**src/rtl/instr_fetch_pkg.sv**
```systemverilog
// Shared defaults, FSM encoding and helpers for the instruction fetch unit.
package instr_fetch_pkg;

    localparam logic [31:0] DefaultResetPc   = 32'h0000_0000;
    localparam int unsigned DefaultFifoDepth = 2;

    typedef enum logic [1:0] {
        StIdle = 2'd0,
        StWait = 2'd1,
        StDrop = 2'd2
    } fetch_state_e;

    function automatic logic [31:0] align_pc(input logic [31:0] pc);
        return {pc[31:2], 2'b00};
    endfunction

endpackage

```
**src/rtl/fetch_fifo.sv**
```systemverilog
// Small synchronous FIFO of {instr, pc} entries with flush; simultaneous push/pop allowed when full.
module fetch_fifo #(
    parameter int unsigned DEPTH = 2,
    parameter int unsigned WIDTH = 64
) (
    input  logic             clk,
    input  logic             rst_n,
    input  logic             flush,
    input  logic             push,
    input  logic [WIDTH-1:0] push_data,
    input  logic             pop,
    output logic [WIDTH-1:0] pop_data,
    output logic             full,
    output logic             empty
);

    localparam int unsigned AW = (DEPTH > 1) ? $clog2(DEPTH) : 1;

    logic [WIDTH-1:0] mem_q [DEPTH];
    logic [AW-1:0]    wptr_q, rptr_q;
    logic [AW:0]      count_q;
    logic             do_push, do_pop;

    assign full     = (count_q == (AW+1)'(DEPTH));
    assign empty    = (count_q == '0);
    assign do_pop   = pop && !empty;
    assign do_push  = push && (!full || do_pop);
    assign pop_data = mem_q[rptr_q];

    // Power-of-two depth lets the pointers wrap by plain overflow.
    always_ff @(posedge clk or negedge rst_n) begin
        if (!rst_n) begin
            wptr_q  <= '0;
            rptr_q  <= '0;
            count_q <= '0;
            for (int i = 0; i < int'(DEPTH); i++) begin
                mem_q[i] <= '0;
            end
        end else if (flush) begin
            wptr_q  <= '0;
            rptr_q  <= '0;
            count_q <= '0;
        end else begin
            if (do_push) begin
                mem_q[wptr_q] <= push_data;
                wptr_q        <= wptr_q + AW'(1);
            end
            if (do_pop) begin
                rptr_q <= rptr_q + AW'(1);
            end
            if (do_push && !do_pop) begin
                count_q <= count_q + (AW+1)'(1);
            end else if (do_pop && !do_push) begin
                count_q <= count_q - (AW+1)'(1);
            end
        end
    end

endmodule

```
**src/rtl/instr_fetch.sv**
```systemverilog
// Instruction fetch: one outstanding memory read, redirect handling, buffered delivery to decode.
module instr_fetch
    import instr_fetch_pkg::*;
#(
    parameter logic [31:0] RESET_PC   = DefaultResetPc,
    parameter int unsigned FIFO_DEPTH = DefaultFifoDepth
) (
    input  logic        clk,
    input  logic        rst_n,
    input  logic        redirect_valid,
    input  logic [31:0] redirect_pc,
    output logic        imem_req_valid,
    input  logic        imem_req_ready,
    output logic [31:0] imem_req_addr,
    input  logic        imem_rsp_valid,
    input  logic [31:0] imem_rsp_data,
    output logic        instr_valid,
    output logic [31:0] instr,
    output logic [31:0] instr_pc,
    input  logic        instr_ready
);

    fetch_state_e state_q, state_d;
    logic [31:0]  fetch_pc_q, fetch_pc_d;
    logic [31:0]  req_addr_q, req_addr_d;
    logic         run_q;
    logic         req_fire, fifo_push, fifo_pop, fifo_full, fifo_empty;
    logic [63:0]  fifo_head;

    // run_q keeps the request low until the first edge after reset release.
    assign imem_req_valid = run_q && (state_q == StIdle) && !fifo_full;
    assign imem_req_addr  = fetch_pc_q;
    assign req_fire       = imem_req_valid && imem_req_ready;
    assign instr_valid    = !fifo_empty;
    assign instr          = fifo_head[63:32];
    assign instr_pc       = fifo_head[31:0];
    assign fifo_pop       = instr_valid && instr_ready;

    always_comb begin
        state_d    = state_q;
        fetch_pc_d = fetch_pc_q;
        req_addr_d = req_addr_q;
        fifo_push  = 1'b0;

        if (req_fire) begin
            req_addr_d = fetch_pc_q;
            fetch_pc_d = fetch_pc_q + 32'd4;
        end
        if (redirect_valid) begin
            fetch_pc_d = align_pc(redirect_pc);
        end

        unique case (state_q)
            StIdle: begin
                if (req_fire) begin
                    state_d = redirect_valid ? StDrop : StWait;
                end
            end
            StWait: begin
                // A response arriving with a redirect retires the request but is discarded.
                if (imem_rsp_valid) begin
                    state_d   = StIdle;
                    fifo_push = !redirect_valid;
                end else if (redirect_valid) begin
                    state_d = StDrop;
                end
            end
            StDrop: begin
                if (imem_rsp_valid) begin
                    state_d = StIdle;
                end
            end
            default: state_d = StIdle;
        endcase
    end

    always_ff @(posedge clk or negedge rst_n) begin
        if (!rst_n) begin
            state_q    <= StIdle;
            fetch_pc_q <= RESET_PC;
            req_addr_q <= '0;
            run_q      <= 1'b0;
        end else begin
            state_q    <= state_d;
            fetch_pc_q <= fetch_pc_d;
            req_addr_q <= req_addr_d;
            run_q      <= 1'b1;
        end
    end

    fetch_fifo #(
        .DEPTH (FIFO_DEPTH),
        .WIDTH (64)
    ) u_fetch_fifo (
        .clk       (clk),
        .rst_n     (rst_n),
        .flush     (redirect_valid),
        .push      (fifo_push),
        .push_data ({imem_rsp_data, req_addr_q}),
        .pop       (fifo_pop),
        .pop_data  (fifo_head),
        .full      (fifo_full),
        .empty     (fifo_empty)
    );

endmodule
```
**config.mk**
```make
export PLATFORM = asap7
export DESIGN_NAME = instr_fetch
export DESIGN_NICKNAME = d
export VERILOG_FILES = /design/src/rtl/instr_fetch_pkg.sv /design/src/rtl/fetch_fifo.sv /design/src/rtl/instr_fetch.sv
export SDC_FILE = /design/constraint.sdc
export NUM_CORES = 1
export LEC_CHECK = 0
export BUFFER_PORTS_ARGS = -buffer_cell BUFx3_ASAP7_75t_R
export CORE_ASPECT_RATIO = 0.8
export CORE_MARGIN = 1.2
export CORE_UTILIZATION = 25
export CORNER = TC
export DETAILED_ROUTE_END_ITERATION = 8
export PLACE_DENSITY = 0.51
export SYNTH_ARGS = -nofsm -noshare
export SYNTH_HDL_FRONTEND = slang
export SYNTH_SLANG_ARGS = --single-unit
export TNS_END_PERCENT = 50
```
**constraint.sdc**
```tcl
# times in ps, capacitances in fF
create_clock -name clk -period 397 [get_ports clk]
set_input_delay 39.7 -clock clk [delete_from_list [all_inputs] [get_ports clk]]
set_output_delay 39.7 -clock clk [all_outputs]
set_load 2 [all_outputs]
```
==> results.py, run 1 <==
metrics = {
    "outcome": {
        "outcome": "complete, no violations",
    },
    "power": {
        "ir_worst_vdd_mv": 4.25,
        "powerDensity_nw_per_um2": 10500,
        "pwr-share-clk_pct": 30.5,
        "swShare_pct": 32.3,
        "netSwitchingPower_mw": 0.625,
        "p_leak_nw": 138,
        "combinationalPowerShare_pct": 31.3,
        "p_int_mw": 1.31,
        "p_seq_share_pct": 38.2,
    },
    "layout": {
        "drive_above_1_share_pct": 40.6,
        "multiInputGateArea_um2": 60.6,
        "syn_to_final_growth_pct": 29.4,
        "nFillCells": 2723,
        "final_area_um2": 184,
        "register_area_um2": 72.4,
        "nets": 1497,
        "antenna_cells": 0,
    },
    "placement": {
        "place_hpwl_mm": 2.36,
        "place.gp.congestion": 0.543,
        "dpl_cell_area_um2": 168,
        "io_buffer_count": 161,
    },
    "route": {
        "drc": 0,
        "route.detailed.wl_per_inst_um": 2.11,
        "wl_m2_mm": 1.53,
        "vias": 10296,
        "wl_m3_mm": 1.53,
        "drtIter0Drc": 183,
        "drt_wl_total_mm": 3.45,
        "dr.pass1.iters": 4,
        "wl_m4_um": 282,
        "postRouteAntennaNets": 0,
        "vias_per_cell": 6.29,
    },
    "clock_tree": {
        "cts_buffers": 17,
        "clock_path_buffers": 2,
        "cts_max_level": 4,
        "clk_pin_slew_ps": 15,
        "cts_tree": "done",
        "cts_setup_buffers": 0,
        "cts_root_buf": "BUFx8",
        "clock-sinks": 191,
        "clk_latency_ps": 84,
    },
    "sta": {
        "clock_skew_ps": 7.43,
        "hold_viol": 0,
        "maxSlewHeadroom_pct": 50.2,
        "finalCriticalPeriod_ps": 374,
        "final.setup.tns_ps": 0,
        "grt_setup_unrepaired": "false",
        "report.final.slew_viol_count": 0,
        "period_share_pct": 94.1,
        "max_freq_mhz": 2680,
        "setup_viol": 0,
        "tightest_slew_ps": 159,
    },
    "hold_path": {
        "worstHoldEndpoint": "imem_req_addr[25]$_DFFE_PN0P_",
        "min_path_type": "in2reg",
        "min_from": "redirect_pc[25]",
        "hold_depth": 3,
    },
    "synthesis": {
        "ys_seq_area_share_pct": 50.9,
        "synth_area_leaders": "DFFASRHQNx1, OA21x2, NAND2x1",
        "ys_types": 31,
        "synthesis.area_um2": 142,
        "synthXorXnorAreaFrac_pct": 1.13,
        "synth_compound_area_share_pct": 21.0,
        "synth_top_area_share_pct": 50.9,
        "synthCells": 978,
        "ys_seq_elements": 191,
        "synth-simple-area-share_pct": 20.4,
        "synth.avg_cell_area_um2": 0.146,
        "yosysTopAreaCell": "DFFASRHQNx1",
        "yosysWarnings": 1,
        "synthArstFlopShare_pct": 100,
        "synth_comb_area_leader": "compound AO/OA/AOI/OAI gates",
        "synth_ff_type": "DFFASRHQNx1",
        "synthAdderAreaFrac_pct": 0,
    },
    "global_routing": {
        "overflow": 0,
        "grt_pass1_wl_mm": 5.29,
        "grt_max_degree": 54,
        "grt_pass1_vias": 9397,
        "grt_usage_pct": 6.12,
    },
    "die": {
        "row_count": 78,
        "fp.dieH_um": 23.7,
        "die_w_um": 29.1,
        "initial_utilization_pct": 25.4,
        "pin_count": 168,
        "coreArea_um2": 561,
        "dieArea_um2": 690,
    },
    "worst_setup_path": {
        "crit_family": "flip-flops",
        "crit_buf_inv": 2,
        "r2r_cells": 5,
        "path_class": "reg2out",
        "arrival_ps": 334,
        "cp-start-kind": "flip-flop",
        "required_ps": 357,
        "max_stage_delay_ps": 84,
        "critPathCaptureType": "output port",
        "rr_endpoint": "imem_req_addr[20]$_DFFE_PN0P_",
        "r2r_start": "imem_req_addr[12]$_DFFE_PN0P_",
        "regToRegSetupSlack_ps": 47,
        "critPathSlowestCell": "DFFASRHQNx1",
        "path_cells": "BUFx4f -> NAND2x1 -> OA21x2 -> BUFx3",
        "crit_path_max_fanout": 44,
    },
    "job": {
        "cap_violations": 0,
    },
}
[per-stage QoR]
| stage | worst slack [ps] | power [mW] | cells | utilization, % | hold slack [ps] |
|---|---|---|---|---|---|
| after CTS | 15.6 | 1.95 | 1636 | 32.9 | 0.701 |
| final | 23.4 | 1.93 | 1636 | 32.9 | 5.46 |
| after global placement | 60.7 | 1.34 | 1484 | 30.0 | 54.7 |
| after detailed placement | 57.3 | 1.34 | 1484 | 30.0 | 54.1 |
| after floorplan | 84.3 | 1.13 | 1172 | - | 18.5 |
| after global routing | 9.34 | 2.01 | 1636 | 32.9 | 0.249 |
[sequential cells by signal (all words and copies together) (netlist names)]
register              count
u_fetch_fifo.mem_q      124
imem_req_addr            30
req_addr_q               30
state_q                   2
u_fetch_fifo.count_q      2
run_q                     1
u_fetch_fifo.rptr_q       1
u_fetch_fifo.wptr_q       1
[synthesized netlist by cell type, types with 8 or more instances]
cell type / n
AOI21x1: 34
NOR2x1: 36
OR3x1: 20
NAND2x1: 134
AO22x1: 9
OA211x2: 8
OR4x1: 19
OA21x2: 131
OAI21x1: 10
AO21x1: 82
DFFASRHQNx1: 191
BUFx2: 64
INVx1: 102
AND2x2: 86
XNOR2x2: 10
[worst reg2reg max path: stages, from the launching register on]
cell and delay [ps]:
DFFASRHQNx1 79, OR5x1 68, OR4x2 62, OR4x1 68
OA21x2 37, AO22x2 25
[cells in the final DEF (no fill, tap or decap), types with 2 or more instances in the layout]
cell / count
TIEHIx1: 192
DFFASRHQNx1: 191
BUFx3: 170
NAND2x1: 134
OA21x2: 131
BUFx2: 120
INVx1: 102
AND2x2: 86
AO21x1: 82
NOR2x1: 36
AOI21x1: 34
OR3x1: 20
OR4x1: 19
BUFx16f: 16
OAI21x1: 10
XNOR2x2: 10
AO22x1: 9
BUFx6f: 9
OA211x2: 8
OR2x2: 7
AND3x1: 6
AND4x1: 5
AO31x2: 5
NOR3x1: 4
OR5x1: 4
TIELOx1: 4
INVx4: 4
INVx6: 3
OR4x2: 2
BUFx8: 2
INVx3: 2
BUFx10: 2
[cell families after synthesis]
family / count (synthesis)
buf+inv: 167
flops: 191
other cells: 2
compound gates: 285
simple gates: 323
xor+xnor: 10
[worst max path at each step]
stage / start / slack [ps] / end / cells after the start
after floorplan: imem_req_addr[12]$_DFFE_PN0P_ / 84 / imem_req_addr[20]$_DFFE_PN0P_ / 6
after global placement: imem_req_addr[12]$_DFFE_PN0P_ / 61 / imem_req_addr[20]$_DFFE_PN0P_ / 5
after detailed placement: imem_req_addr[12]$_DFFE_PN0P_ / 57 / imem_req_addr[20]$_DFFE_PN0P_ / 5
after CTS: u_fetch_fifo.rptr_q$_DFFE_PN0P_ / 16 / instr[24] / 4
after global routing: u_fetch_fifo.rptr_q$_DFFE_PN0P_ / 9 / instr[24] / 4
final: u_fetch_fifo.rptr_q$_DFFE_PN0P_ / 23 / instr[24] / 4
[what timing repair did]
action,in CTS,in global routing
resized for setup,0,2
endpoints found under the setup margin,0,11
endpoints found under the hold margin,131,0
hold buffers,120,0
[cell type report]
class / instances / share of cell area (%)
multi-input cells: 618 / 32.9
clock inverters: 12 / 0.768
flip-flops and latches: 191 / 39.3
tie cells: 196 / 4.65
well taps: 196 / 3.10
clock buffers: 20 / 3.20
inverters: 102 / 2.42
repair buffers: 301 / 13.7
[metal layers]
layer	part of all wire [%]	vias to the layer above	track usage, %
M7	0	-	0
M6	0	0	0
M5	3.3	0	2.06
M4	8.2	102	2.11
M3	44	499	11.2
M2	44	5808	14.8
M1	-	3887	-
[power by group through the flow]
| stage | logic, mW | clock network [mW] | registers, mW |
|---|---|---|---|
| finish | 0.605 | 0.588 | 0.738 |
| CTS | 0.615 | 0.601 | 0.739 |
| global placement | 0.590 | 0 | 0.748 |
| global route | 0.642 | 0.619 | 0.747 |
| floorplan | 0.391 | 0 | 0.735 |
| detailed placement | 0.593 | 0 | 0.749 |
(Power assumes the default switching activity.)
==> run 2: changes to the inputs <==
--- a/config.mk
+++ b/config.mk
@@ -7,7 +7,6 @@
 export LEC_CHECK = 0
 export BUFFER_PORTS_ARGS = -buffer_cell BUFx3_ASAP7_75t_R
 export CORE_ASPECT_RATIO = 0.8
-export CORE_MARGIN = 1.2
 export CORE_UTILIZATION = 25
 export CORNER = TC
 export DETAILED_ROUTE_END_ITERATION = 8
==> constraint.sdc (replaced) <==
# times in ps, capacitances in fF
create_clock -name clk -period 345 [get_ports clk]
set_input_delay 34.5 -clock clk [delete_from_list [all_inputs] [get_ports clk]]
set_output_delay 34.5 -clock clk [all_outputs]
set_load 2 [all_outputs]
==> results.py, run 2 (synthesis results as in run 1) <==
metrics = {
    "route": {
        "dr.pass1.iters": 3,
        "vias_per_cell": 6.23,
        "postRouteAntennaNets": 0,
        "drt_wl_total_mm": 3.48,
        "wl_m2_mm": 1.54,
        "highest_layer": "M5",
        "wl_m4_um": 307,
        "wl_m3_mm": 1.54,
        "drc": 0,
        "route.detailed.wl_per_inst_um": 2.07,
        "vias": 10475,
        "drtIter0Drc": 163,
    },
    "worst_setup_path": {
        "rr_endpoint": "imem_req_addr[25]$_DFFE_PN0P_",
        "crit_end": "instr[17]",
        "r2r_cells": 5,
        "path_class": "reg2out",
        "crit_path_max_fanout": 82,
        "critPathCaptureType": "output port",
        "cp-start-kind": "flip-flop",
        "r2r_start": "imem_req_addr[6]$_DFFE_PN0P_",
        "regToRegSetupSlack_ps": 21,
        "crit_path_start": "u_fetch_fifo.rptr_q$_DFFE_PN0P_",
        "arrival_ps": 344,
        "required_ps": 311,
    },
    "power": {
        "netSwitchingPower_mw": 0.718,
        "combinationalPowerShare_pct": 31.6,
        "p_seq_share_pct": 37.5,
        "p_total_mw": 2.27,
        "powerDensity_nw_per_um2": 12000,
        "p_int_mw": 1.55,
        "p_leak_nw": 146,
        "pwr-share-clk_pct": 30.9,
        "ir_worst_vdd_mv": 5.79,
        "swShare_pct": 31.6,
    },
    "layout": {
        "top_register": "u_fetch_fifo.mem_q",
        "nFillCells": 2684,
        "final_area_um2": 189,
        "largest_reg_flops": 124,
        "nets": 1544,
        "layout_commonest_cell": "TIEHIx1",
        "drive_above_1_share_pct": 42.9,
        "fin_util_pct": 33.8,
        "final_cell_mix": "TIEHIx1, DFFASRHQNx1, BUFx3",
        "antenna_cells": 0,
        "syn_to_final_growth_pct": 33.1,
    },
    "outcome": {
        "outcome": "complete, but fails checks",
        "violations": "setup timing",
    },
    "sta": {
        "grt_setup_unrepaired": "true",
        "max_freq_mhz": 2650,
        "report.final.slew_viol_count": 0,
        "finalCriticalPeriod_ps": 378,
        "maxSlewHeadroom_pct": 25.4,
        "setup_viol": 24,
        "hold_viol": 0,
        "period_share_pct": 110,
        "fin_hold_ws_ps": 2.85,
        "tightest_slew_ps": 239,
        "clock_skew_ps": 7.99,
        "final.setup.worst_slack_ps": -33.0,
    },
    "clock_tree": {
        "cts_tree": "done",
        "clock-sinks": 191,
        "clock_path_buffers": 2,
        "clk_latency_ps": 84,
        "cts_max_level": 4,
        "cts_root_buf": "BUFx8",
        "clk_pin_slew_ps": 17,
        "cts_buffers": 17,
    },
    "die": {
        "dieArea_um2": 669,
        "die_w_um": 28.7,
        "coreArea_um2": 561,
        "pin_count": 168,
        "initial_utilization_pct": 25.4,
        "fp.dieH_um": 23.3,
        "row_count": 78,
    },
    "hold_path": {
        "min_path_type": "in2async",
    },
    "job": {
        "cap_violations": 0,
    },
    "placement": {
        "place.gp.congestion": 0.538,
        "place_hpwl_mm": 2.36,
        "io_buffer_count": 161,
        "post-place-ws_ps": 22.9,
        "dpl_cell_area_um2": 170,
    },
    "global_routing": {
        "grt_usage_pct": 6.43,
        "grt_max_degree": 96,
        "grt_pass1_vias": 9539,
        "grt_pass1_wl_mm": 5.34,
        "overflow": 0,
    },
}
[run 2: changes by cell type in the layout (fill, tap and decap cells not counted), moves of 2 or more]
| cell | before | now |
|---|---|---|
| BUFx10 | 2 | 7 |
| NAND2x2 | 0 | 7 |
| BUFx3 | 170 | 181 |
| BUFx2 | 120 | 155 |
| INVx3 | 2 | 0 |
| INVx4 | 4 | 2 |
| NAND2x1 | 134 | 127 |
[run 2: worst min path at each step]
stage / slack, ps / to / startpoint / cells past startpoint
floorplan: 13 / imem_req_addr[10]$_DFFE_PN0P_ / rst_n / 0
global placement: 40 / u_fetch_fifo.mem_q[56]$_DFFE_PN0P_ / rst_n / 1
detailed placement: 39 / u_fetch_fifo.mem_q[120]$_DFFE_PN0P_ / rst_n / 1
CTS: 0.04 / imem_req_addr[19]$_DFFE_PN0P_ / redirect_pc[19] / 4
global route: 0.04 / u_fetch_fifo.mem_q[60]$_DFFE_PN0P_ / rst_n / 4
finish: 3 / u_fetch_fifo.mem_q[124]$_DFFE_PN0P_ / rst_n / 4
[run 2: through the flow]
step	setup TNS, ps	instances
3_3_place_gp	0	1493
6_report	-585	1682
2_1_floorplan	0	1172
3_5_place_dp	0	1493
4_1_cts	0	1667
5_1_grt	-142	1682
[run 2: repair_timing]
action | CTS | global route
hold buffers | 143 | 11
endpoints found under the setup margin | 0 | 33
setup buffers | 0 | 4
gates resized for setup | 0 | 10
hold endpoints to repair | 126 | 17
[run 2: power by group through the flow]
stage	sequential [mW]	clock, mW	combinational (mW)
final	0.852	0.701	0.719
after global routing	0.862	0.735	0.765
after CTS	0.849	0.712	0.725
after detailed placement	0.861	0	0.687
after global placement	0.860	0	0.684
after floorplan	0.846	0	0.450
[run 2: area by class of cell]
class	count	area, um^2	area share [%]
multi-input combinational	618	61.0	32.2
clock inverter	7	1.18	0.623
tie	196	8.57	4.53
timing repair buffer	348	29.5	15.6
tap	196	5.72	3.02
clock buffer	24	6.58	3.47
inverter	102	4.46	2.36
sequential	191	72.4	38.2
[run 2: worst max-delay path: stages (launching register included)]
cell and delay [ps]:
DFFASRHQNx1 72, BUFx16f 35, NAND2x2 41, OA21x2 27, BUFx3 20
[run 2: metal layers]
layer	up-vias	GRT usage, %
M3	426	11.4
M7	-	0
M2	5970	15.7
M4	99	2.85
M6	0	0
M1	3980	-
M5	0	1.83
==> run 3: changes to the inputs <==
--- a/config.mk
+++ b/config.mk
@@ -5,12 +5,15 @@
 export SDC_FILE = /design/constraint.sdc
 export NUM_CORES = 1
 export LEC_CHECK = 0
+export ABC_AREA = 1
 export BUFFER_PORTS_ARGS = -buffer_cell BUFx3_ASAP7_75t_R
+export CELL_PAD_IN_SITES_DETAIL_PLACEMENT = 0
+export CELL_PAD_IN_SITES_GLOBAL_PLACEMENT = 1
 export CORE_ASPECT_RATIO = 0.8
 export CORE_UTILIZATION = 25
 export CORNER = TC
 export DETAILED_ROUTE_END_ITERATION = 8
-export PLACE_DENSITY = 0.51
+export PLACE_DENSITY = 0.59
 export SYNTH_ARGS = -nofsm -noshare
 export SYNTH_HDL_FRONTEND = slang
 export SYNTH_SLANG_ARGS = --single-unit
==> results.py, run 3 <==
metrics = {
    "outcome": {
        "outcome": "complete, no violations",
    },
    "synthesis": {
        "synth.avg_cell_area_um2": 0.140,
        "synth_area_leaders": "DFFASRHQNx1, NOR2x1, AO21x1",
        "synthArstFlopShare_pct": 100,
        "yosysMostFrequentCell": "NOR2x1",
        "ys_types": 31,
        "synthesis.area_um2": 149,
        "yosysTopAreaCell": "DFFASRHQNx1",
        "synth.top_cells.by_count": "NOR2x1, AO21x1, DFFASRHQNx1, NAND2x1, INVx1",
        "synth_ff_type": "DFFASRHQNx1",
        "ys_seq_elements": 191,
        "yosysWarnings": 1,
        "ys_seq_area_share_pct": 48.5,
        "synthCells": 1063,
        "synth_top_area_share_pct": 48.5,
    },
    "sta": {
        "clock_skew_ps": 8.38,
        "fin_hold_ws_ps": 4.93,
        "grt_setup_unrepaired": "true",
        "maxSlewHeadroom_pct": 39.9,
        "max_freq_mhz": 2930,
        "report.final.slew_viol_count": 0,
        "setup_viol": 0,
        "final.setup.tns_ps": 0,
        "tightest_slew_ps": 192,
        "finalCriticalPeriod_ps": 341,
        "period_share_pct": 99.0,
        "hold_viol": 0,
    },
    "layout": {
        "nets": 1607,
        "top_register": "u_fetch_fifo.mem_q",
        "fin_util_pct": 32.8,
        "final_area_um2": 193,
        "final_cell_mix": "NOR2x1, AO21x1, TIEHIx1",
        "layout_commonest_cell": "NOR2x1",
        "drive_above_1_share_pct": 28.9,
        "largest_reg_flops": 124,
        "syn_to_final_growth_pct": 29.5,
        "antenna_cells": 0,
    },
    "global_routing": {
        "grt_pass1_vias": 9900,
        "grt_max_degree": 65,
        "overflow": 0,
        "grt_usage_pct": 6.19,
        "grt_pass1_wl_mm": 5.40,
    },
    "clock_tree": {
        "cts_buffers": 17,
        "clock_path_buffers": 2,
        "clk_latency_ps": 84,
        "cts_tree": "done",
        "cts_resized": 0,
        "clk_pin_slew_ps": 16,
        "clock-sinks": 191,
        "cts_max_level": 4,
        "cts_root_buf": "BUFx8",
    },
    "job": {
        "cap_violations": 0,
    },
    "power": {
        "ir_worst_vdd_mv": 6.32,
        "p_leak_nw": 141,
        "powerDensity_nw_per_um2": 14400,
    },
    "route": {
        "drt_wl_total_mm": 3.50,
        "wl_m2_mm": 1.62,
        "dr.pass1.iters": 4,
        "highest_layer": "M6",
        "postRouteAntennaNets": 0,
        "route.detailed.wl_per_inst_um": 2.00,
        "drtIter0Drc": 146,
        "vias": 10529,
        "vias_per_cell": 6.02,
        "wl_m4_um": 185,
        "drc": 0,
        "wl_m3_mm": 1.54,
    },
    "worst_setup_path": {
        "crit_path_max_fanout": 64,
        "crit_path_start": "u_fetch_fifo.rptr_q$_DFFE_PN0P_",
        "required_ps": 311,
        "r2r_start": "u_fetch_fifo.count_q[0]$_DFFE_PN0P_",
        "cp-start-kind": "flip-flop",
        "rr_endpoint": "u_fetch_fifo.mem_q[79]$_DFFE_PN0P_",
        "arrival_ps": 307,
        "critPathCaptureType": "output port",
        "r2r_cells": 7,
        "crit_end": "instr[9]",
        "path_class": "reg2out",
        "regToRegSetupSlack_ps": 25,
    },
    "placement": {
        "place_hpwl_mm": 2.49,
        "place.gp.congestion": 0.531,
        "dpl_cell_area_um2": 176,
        "io_buffer_count": 161,
    },
    "die": {
        "coreArea_um2": 589,
        "row_count": 80,
        "dieArea_um2": 700,
        "fp.dieH_um": 23.9,
        "initial_utilization_pct": 25.4,
        "pin_count": 168,
        "die_w_um": 29.3,
    },
    "hold_path": {
        "min_path_type": "in2reg",
    },
}
==> run 3: how the worst min path moves through the flow <==
stage	slack (ps)	endpoint	start	cells after the start
4_1_cts	0.01	u_fetch_fifo.mem_q[102]$_DFFE_PN0P_	imem_rsp_data[6]	4
2_1_floorplan	13	imem_req_addr[10]$_DFFE_PN0P_	rst_n	0
6_report	5	imem_req_addr[26]$_DFFE_PN0P_	redirect_pc[26]	5
5_1_grt	0.5	u_fetch_fifo.mem_q[102]$_DFFE_PN0P_	imem_rsp_data[6]	4
3_3_place_gp	54	run_q$_DFF_PN0_	rst_n	1
3_5_place_dp	55	run_q$_DFF_PN0_	rst_n	1
==> run 3: kinds of logic after synthesis <==
kind of cell | Yosys count | share of synthesized area (%)
AND/OR/NAND/NOR | 364 | 22.2
buffers and inverters | 169 | 7.00
AO/OA/AOI/OAI | 325 | 21.0
XOR/XNOR | 12 | 1.29
flip-flops | 191 | 48.5
other | 2 | 0.0586
==> run 3: layer usage <==
metal | GRT usage, % | up-vias
M1 | - | 4121
M2 | 15.5 | 5895
M3 | 11.2 | 378
M4 | 1.66 | 132
M5 | 2.25 | 3
M6 | 0 | 0
M7 | 0 | -
==> run 3: through the flow <==
stage,power [mW],std cells,setup WS (ps)
2_1_floorplan,1.75,1257,74.5
3_3_place_gp,2.11,1585,34.3
3_5_place_dp,2.11,1585,31.8
4_1_cts,2.82,1748,1.31
5_1_grt,2.91,1750,-0.854
6_report,2.79,1750,3.60
==> run 3: cell type report <==
class                      instances  area (um^2)
clock buffer                      20         5.89
clock inverter                    11         1.78
fill                            2894          396
inverter                         108         4.81
multi-input combinational        701         66.4
sequential                       191         72.4
tap                              201         5.86
tie                              196         8.57
timing repair buffer             322         27.6
==> run 3: critical path: stages, from the launching register on <==
cell         delay [ps]
DFFASRHQNx1          54
BUFx3                26
BUFx24               29
NOR2x1               25
AO21x1               28
BUFx3                21
==> run 3: timing repair <==
| item | CTS | global route |
|---|---|---|
| endpoints found under the hold margin | 140 | 0 |
| setup buffers | 0 | 2 |
| endpoints found under the setup margin | 0 | 53 |
| hold buffers | 132 | 0 |
==> run 3: report_power, final <==
group / internal (mW) / switching, mW / total [mW]
Clock: 0.381 / 0.295 / 0.676
Combinational: 0.563 / 0.519 / 1.08
Sequential: 0.856 / 0.178 / 1.03
